--- src/rtl/counter.sv ---
// Loadable terminal-count timer: after a Load edge, K rises N-1 edges later and
// holds until the next Load or reset. K comes straight from a flip-flop.
module counter #(
  parameter int N = 8,
  parameter int W = (N > 1) ? $clog2(N) : 1
) (
  input  logic Clk,
  input  logic rst,
  input  logic Load,
  output logic K
);

  typedef enum logic [1:0] {
    IDLE  = 2'd0,
    COUNT = 2'd1,
    DONE  = 2'd2
  } state_t;

  localparam logic [W-1:0] LOAD_VAL = W'(N - 1);
  localparam logic [W-1:0] ONE      = W'(1);

  state_t         state_q;
  logic [W-1:0]   cnt_q;
  logic           k_q;

  // Load wins in every state, including unreachable encodings.
  always_ff @(posedge Clk or posedge rst) begin
    if (rst) begin
      state_q <= IDLE;
      cnt_q   <= '0;
      k_q     <= 1'b0;
    end else if (Load) begin
      state_q <= COUNT;
      cnt_q   <= LOAD_VAL;
      k_q     <= 1'b0;
    end else begin
      case (state_q)
        IDLE: begin
          cnt_q <= '0;
          k_q   <= 1'b0;
        end
        COUNT: begin
          if (cnt_q > ONE) begin
            cnt_q <= cnt_q - ONE;
            k_q   <= 1'b0;
          end else begin
            // cnt==1 is the last step; cnt==0 here is treated the same so it never wraps.
            cnt_q   <= '0;
            k_q     <= 1'b1;
            state_q <= DONE;
          end
        end
        DONE: begin
          cnt_q <= '0;
          k_q   <= 1'b1;
        end
        default: begin
          state_q <= IDLE;
          cnt_q   <= '0;
          k_q     <= 1'b0;
        end
      endcase
    end
  end

  assign K = k_q;

endmodule

--- config.mk ---
export PLATFORM = ihp-sg13g2
export DESIGN_NAME = counter
export DESIGN_NICKNAME = d
export VERILOG_FILES = /design/src/rtl/counter.sv
export SDC_FILE = /design/constraint.sdc
export NUM_CORES = 1
export LEC_CHECK = 0
export BUFFER_PORTS_ARGS = -buffer_cell sg13g2_buf_2
export CAP_MARGIN = 20
export CORE_AREA = 18 18 81 84
export DETAILED_ROUTE_END_ITERATION = 16
export DIE_AREA = 0 0 99 102
export GPL_ROUTABILITY_DRIVEN = 0
export PLACE_DENSITY = 0.3
export SLEW_MARGIN = 0
export SYNTH_ARGS = -nofsm -noshare
export SYNTH_HDL_FRONTEND = slang
export SYNTH_SLANG_ARGS = --single-unit
export TNS_END_PERCENT = 20
--- constraint.sdc ---
create_clock -name Clk -period 0.8 [get_ports Clk]
set_input_delay 0.04 -clock Clk [delete_from_list [all_inputs] [get_ports Clk]]
set_output_delay 0.04 -clock Clk [all_outputs]
set_load 0.05 [all_outputs]
# Yosys cells after proc, flatten, opt, wreduce, memory -nomap -nowiden

Cells that the tools add are included.

Register bits after elaboration: 6
Bits in latches: 0
Bits in writable memories: 0
Bits in read-only memories: 0
Input port bits: 3
Output and inout bits: 1
Word-level logic and storage cells: 21
Memories kept: 0

Add/subtract/negate cells: 1
Multipliers: 0
Div/mod/pow operators: 0
$lt $le $gt $ge: 1
Eq/ne operators: 4
Shift-type cells: 0
Multiplexer cells: 9
Bitwise gates (word level): 0
Reduce and logical (&&, ||, !) cells: 3

Operators by type and width:

| kind                                                                             | number |
|---|---|
| 3-bit two-way mux                                                                | 3 |
| 2-bit two-way mux                                                                | 2 |
| 2-bit one-hot mux with 2 select lines                                            | 1 |
| 3-bit by 1-bit greater-than comparator with 1-bit output (second input constant) | 1 |
| 3-bit != test (second input constant)                                            | 1 |
| 3-bit by 1-bit subtractor with 3-bit output (second input constant)              | 1 |
| 2-bit by 1-bit equality test with 1-bit output (second input constant)           | 1 |
| 2-bit equality test (second input constant)                                      | 1 |
| 2-bit zero test                                                                  | 1 |
| 1-bit two-way mux                                                                | 2 |
| 2-bit by 1-bit != test with 1-bit output (second input constant)                 | 1 |
| 1-bit one-hot mux with 2 select lines                                            | 1 |
| 2-bit AND reduction                                                              | 1 |
| 2-bit OR reduction                                                               | 1 |

# Longest topological paths before layout

Gate-level depths: netlist of run 1.

Depth in word-level cells: 4
Depth in mapped cells: 3

# Worst setup path before layout of run 1

No wires, ideal clock.

Path type: flip-flop to flip-flop
Start point: reg cnt_q[0]
End point: reg cnt_q[1]
Library setup time: 0.117 ns
Arrival: 0.463 ns
Data required time: 0.683 ns
Slack: 0.220 ns
Stages on the path, launching flop included: 4
Path buffers: 0
Period minus slack after synthesis: 0.580 ns
Cell sequence: dfrbpq_1 > or2_1 > o21ai_1 > a21o_1

Cells in the longest elaborated chain, start to end: 4

Ends and longest elaborated chain:

| element                                                                                                                        | line   | text |
|---|---|---|
| start, declared                                                                                                                | 23     | `logic [W-1:0] cnt_q;` |
| start signal, assigned                                                                                                         | 44     | `cnt_q <= cnt_q - ONE;` |
| 3-bit by 1-bit subtractor with 3-bit output / 3-bit by 1-bit greater-than comparator with 1-bit output (equally long branches) | 44, 43 |  |
| 3-bit two-way mux *                                                                                                            | 43     | `if (cnt_q > ONE) begin` |
| 3-bit two-way mux *                                                                                                            | 37     | `case (state_q)` |
| 3-bit two-way mux *                                                                                                            | 32     | `end else if (Load) begin` |

Every way passes the cells marked *; elsewhere a longest branch is shown, timed or not.
A chain may end at the register's enable or synchronous reset.

# Final worst setup path of run 1

Ends and elaborated chain as after synthesis.

==> impl_metrics.ini, run 1 <==
[cells_and_area]
num_antenna_cells = 0
final_cell_count_no_fill = 30
seq_area_um2 = 294
syn2layout_area_growth_pct = 12.2
final_cell_mix = dfrbpq_1 (6), buf_2 (6), nand2_1 (4)
finalNetCount = 35
design_area_um2 = 499
drive_gt1_share_pct = 23.3
nFillCells = 308
multi_input_area_um2 = 134

[global_routing]
grt_max_degree = 7
antenna_found_initial = 0
grt_pass1_vias = 172
grtUsageTotal_pct = 1.03
grt-ovfl-total = 0
grt_pass1_wl_um = 986

[die]
nWellTaps = 0
die_area_um2 = 10100
io_pins = 4
start_util_pct = 11.1
coreArea_um2 = 4010
rows = 17
die_x_um = 99
die_h_um = 102

[run]
drv_cap = 0

[min_path]
hp-class = in2reg

[yosys]
ys_types = 11
synth_comb_area_leader = simple AND/OR/NAND/NOR gates
yosys_warnings = 1
synth.avg_cell_area_um2 = 18.5
netlist_instances = 24
synthSimpleGateAreaFrac_pct = 19.2
synth_xor_area_share_pct = 0
synth_mux_area_share_pct = 0
synth_nets = 27
synth-seq-cells = 6
yosysSeqAreaShare_pct = 66.1
syn_area_um2 = 445
synth_compound_area_share_pct = 11.0

[clock_tree]
root_buffer = buf_2
cts_tree = done
htreeDepth = 1
clock-sinks = 6
cts.clk_slew.worst_paths_ns = 0.04
clock_latency_ns = 0.14
clock_path_buffers = 2
cts_buffers = 3
ctsResizeCount = 0
cts_hold_buf = 0
cts_setup_buffers = 0

[detailed_routing]
wl_metal4_um = 0
wl_per_cell_um = 20.7
metal3_length_um = 390
ant_nets = 0
drt_iter0_markers = 11
vias = 174
metal2Wirelength_um = 230
firstDrtPassIters = 2
wl_um = 620
viasPerCell = 5.80
drc = 0

[setup_path]
endpoint_kind = flip-flop
critPathLaunch = cnt_q[0]$_DFF_PP0_
path_max_fanout = 3
critPathTopFamily = compound AO/OA/AOI/OAI gates
timing_worst_setup_path_type = reg2reg
worstReg2RegEnd = cnt_q[1]$_DFF_PP0_
r2r_setup_slack_ns = 0.16
cp_slowest_cell = dfrbpq_1
r2r_cells = 3
crit_chain = or2_1 -> o21ai_1 -> a21o_1
worstPathArrival_ns = 0.67
cp_num_cells = 3
worstPathBufferInverterCount = 0
start_kind = flip-flop
r2r_start = cnt_q[0]$_DFF_PP0_
max_stage_delay_ns = 0.19
crit_required_ns = 0.83
crit_end = cnt_q[1]$_DFF_PP0_

[sta]
fmax_ghz = 1.56
finalHoldViolations = 0
skew_ns = 0.00296
setup_viol = 0
slew_violations = 0
setup-tns-final_ns = 0
fin_crit_ns = 0.640
drv_fanout = 0
worstMarginPinSlew_ns = 0.166
maxSlewHeadroom_pct = 93.4
finalCritPeriodShare_pct = 80.0
rsz0062_at_grt = false

[placed_design]
place_area_um2 = 472
dp_hpwl_um = 486
dp_cells = 27
io_buffers = 3

[outcome]
status = finished clean

[power_and_ir_drop]
powerDensity_nw_per_um2 = 1270
power_mw = 0.635
cellLeakagePower_nw = 219
peakVddDrop_v = 0.000603
where the power goes:
part | internal, mW | switching, mW
combinational | 0.0254 | 0.0303
clock | 0.0735 | 0.0652
sequential | 0.428 | 0.0119
sequential cells by signal, indices dropped and copies added, names as in the netlist:
signal,cells
cnt_q,3
state_q,2
K,1
metal layers:
metal / vias up / track usage [%] / part of all wire, %
Metal4: 0 / 0 / 0
Metal2: 81 / 1.69 / 37
Metal5: - / 0 / 0
Metal3: 0 / 2.34 / 63
Metal1: 93 / - / -
worst min-delay path by stage:
stage | startpoint | to | slack [ns] | cells after the start
2_1_floorplan | Load | K$_DFF_PP0_ | 0.09 | 1
3_3_place_gp | Load | state_q[1]$_DFFE_PP0P_ | 0.19 | 2
5_1_grt | Load | K$_DFF_PP0_ | 0.02 | 2
6_report | Load | state_q[1]$_DFFE_PP0P_ | 0.03 | 2
4_1_cts | Load | state_q[1]$_DFFE_PP0P_ | 0.03 | 2
3_5_place_dp | Load | state_q[1]$_DFFE_PP0P_ | 0.18 | 2
Yosys cell counts:
library cell / n / area share [%]
dfrbpq_1: 6 / 66
nand2b_1: 2 / 4.1
nand3_1: 1 / 2.0
a21o_1: 1 / 2.9
o21ai_1: 2 / 4.1
nand2_1: 4 / 6.5
nor2_1: 1 / 1.6
or2_1: 1 / 2.0
nor2b_2: 1 / 2.9
inv_1: 3 / 3.7
a21oi_1: 2 / 4.1
worst register-to-register path, delay by kind of cell (launching register included):
kind | cells | stage delay, ns
compound gates | 2 | 0.21
flops | 1 | 0.19
simple gates | 1 | 0.12
cell families after synthesis:
kind of cell	Yosys count
AND/OR/NAND/NOR	10
buffers and inverters	3
flip-flops	6
AO/OA/AOI/OAI	5
cell type report:
type,count,area share [%]
Multi-Input combinational cell,15,26.9
Sequential cell,6,58.9
Timing Repair Buffer,3,5.45
Clock buffer,3,5.45
Inverter,3,3.27
stage by stage:
| stage | hold slack [ns] | util, % | setup slack, ns |
|---|---|---|---|
| floorplan | 0.0927 | - | 0.220 |
| global placement | 0.186 | 11.8 | 0.180 |
| detailed placement | 0.184 | 11.8 | 0.182 |
| CTS | 0.0295 | 12.4 | 0.161 |
| global route | 0.0221 | 12.4 | 0.109 |
| finish | 0.0336 | 12.4 | 0.160 |
No activity file was read; power rests on OpenSTA's default activity.
==> run 2, diff against run 1 <==
--- a/config.mk
+++ b/config.mk
@@ -5,6 +5,7 @@
 export SDC_FILE = /design/constraint.sdc
 export NUM_CORES = 1
 export LEC_CHECK = 0
+export ABC_AREA = 1
 export BUFFER_PORTS_ARGS = -buffer_cell sg13g2_buf_2
 export CAP_MARGIN = 20
 export CORE_AREA = 18 18 81 84
==> run 2 against run 1 <==
Compared with the run above:
- register-to-register slack improved by 0.05 ns
- via count decreased by 0.57%
- total power increased by 26%
- global-route usage is 0.094 points higher
- design area rose by 8.0%
- hold slack improved by 0.064 ns
- sequential cell count did not move
- combinational power increased by 130%
- count of clock-buffer cells in the layout is the same
- first-iteration DRC count shrank 36%
- synthesized cell count rose by 8.3%
- non-clock buffer count unchanged
- highest routed layer unchanged
==> impl_metrics.ini, run 2 <==
[cells_and_area]
drive_gt1_share_pct = 43.8
largest_reg_flops = 3
final_cell_count_no_fill = 32
multi_input_area_um2 = 161
syn2layout_area_growth_pct = 11.2
nFillCells = 302
num_antenna_cells = 0
seq_area_um2 = 294
finalNetCount = 37
final_cell_mix = dfrbpq_1 (6), buf_2 (6), nand2_1 (3), o21ai_1 (3)
regMostFlops = cnt_q

[sta]
slew_violations = 0
setup-tns-final_ns = 0
finalHoldViolations = 0
worstMarginPinSlew_ns = 0.164
setup_viol = 0
fin_crit_ns = 0.586
skew_ns = 0.00501
rsz0062_at_grt = false
maxSlewHeadroom_pct = 93.5
finalCritPeriodShare_pct = 73.2
fmax_ghz = 1.71
drv_fanout = 0

[yosys]
syn_area_um2 = 484
synth_top_area_cell = dfrbpq_1
synth_area_leaders = dfrbpq_1 (61%), o21ai_1 (5.6%), nor2b_2 (5.2%)
synth-seq-cells = 6
synth_common_cells = dfrbpq_1 (6), nand2_1 (3), o21ai_1 (3)
synth_ff_type = dfrbpq_1
yosysSeqAreaShare_pct = 60.7
ys_types = 13
netlist_instances = 26
synth.avg_cell_area_um2 = 18.6
synth_top_cell_area_share_pct = 60.7
yosysMostFrequentCell = dfrbpq_1
synth_nets = 29
yosys_warnings = 1

[detailed_routing]
viasPerCell = 5.41
firstDrtPassIters = 2
wl_um = 635
vias = 173
ant_nets = 0
wl_per_cell_um = 19.8
drc = 0
drt_iter0_markers = 7

[clock_tree]
cts_tree = done
clock_latency_ns = 0.14
clock_path_buffers = 2
cts_hold_buf = 0
htreeDepth = 1
ctsResizeCount = 0
root_buffer = buf_2
clock-sinks = 6
cts_setup_buffers = 0
cts_buffers = 3
cts.clk_slew.worst_paths_ns = 0.04

[setup_path]
r2r_cells = 5
endpoint_kind = flip-flop
cp_common_cell = nand2_1
crit_required_ns = 0.83
max_stage_delay_ns = 0.21
timing_worst_setup_path_type = reg2reg
crit_chain = inv_4 -> nand2_2 -> nor2_2 -> nand2_1 -> nand2_1
worstPathArrival_ns = 0.61
cp_slowest_cell = dfrbpq_1
start_kind = flip-flop
path_max_fanout = 3

[power_and_ir_drop]
cellLeakagePower_nw = 218
p_switching_mw = 0.173
sequentialPowerShare_pct = 66.1
comb_power_share_pct = 16.1
powerDensity_nw_per_um2 = 1490
swShare_pct = 21.5
intPower_mw = 0.629
peakVddDrop_v = 0.00423
clkPwrFrac_pct = 17.8

[die]
rows = 17
die_h_um = 102
coreArea_um2 = 4010
die_area_um2 = 10100
start_util_pct = 12.1
die_x_um = 99
nWellTaps = 0
io_pins = 4

[global_routing]
grt_pass1_wl_mm = 1.10
antenna_found_initial = 0
grt_pass1_vias = 199
grt_max_degree = 7
grtUsageTotal_pct = 1.13
grt-ovfl-total = 0

[placed_design]
io_buffers = 3
dp_cells = 29

[min_path]
hold_depth = 3
hp-class = in2reg

[outcome]
status = finished clean

[run]
drv_cap = 0
## run 2: logic make-up after synthesis
logic type	synth area share, %
xor gates and xnor gates	3.00
and+or+nand+nor	24.7
DFF	60.7
buffers and inverters	5.99
AOI/OAI and AO/OA	5.62
## run 2: final timing paths
kind / from / end / slack [ns]
max: state_q[1]$_DFFE_PP0P_ / cnt_q[1]$_DFF_PP0_ / 0.21
min: Load / cnt_q[2]$_DFF_PP0_ / 0.1
max reg2reg: state_q[1]$_DFFE_PP0P_ / cnt_q[1]$_DFF_PP0_ / 0.21
min reg2reg: state_q[0]$_DFFE_PP0P_ / cnt_q[2]$_DFF_PP0_ / 0.33
max in group asynchronous: rst / cnt_q[1]$_DFF_PP0_ / 0.55
min in group asynchronous: rst / cnt_q[2]$_DFF_PP0_ / 0.22
## run 2: cell type report
cell class | count | area share [%]
clock buffers | 3 | 5.05
multi-input cells | 16 | 30.0
flip-flops and latches | 6 | 54.5
repair buffers | 3 | 5.05
inverters | 4 | 5.39
## run 2: metal layers
metal   GRT usage [%]  part of all wire (%)  wire length, um
Metal4              0                     0                0
Metal3           2.53                    56              354
Metal2           1.88                    44              281
Metal5              0                     0                0
## run 2: power groups by stage
stage	Clock (mW)	Sequential [mW]	Combinational, mW
floorplan	0	0.531	0.104
detailed placement	0	0.535	0.130
finish	0.142	0.530	0.129
global route	0.162	0.536	0.150
CTS	0.146	0.531	0.131
global placement	0	0.533	0.128
## run 2: critical path: cells and delay by family, from the launching register on
kind / cells / cell delay [ns]
flops: 1 / 0.21
buf+inv: 1 / 0.03
simple gates: 4 / 0.23
## run 2: stage by stage
step                      instance area [um2]  power [mW]  worst slack, ns  util (%)  hold slack, ns
after floorplan                           484       0.635            0.280         -           0.160
after global placement                    512       0.661            0.238      12.8           0.247
after detailed placement                  512       0.666            0.235      12.8           0.248
after CTS                                 539       0.807            0.214      13.4          0.0992
after global routing                      539       0.848            0.174      13.4          0.0997
final                                     539       0.802            0.214      13.4          0.0980
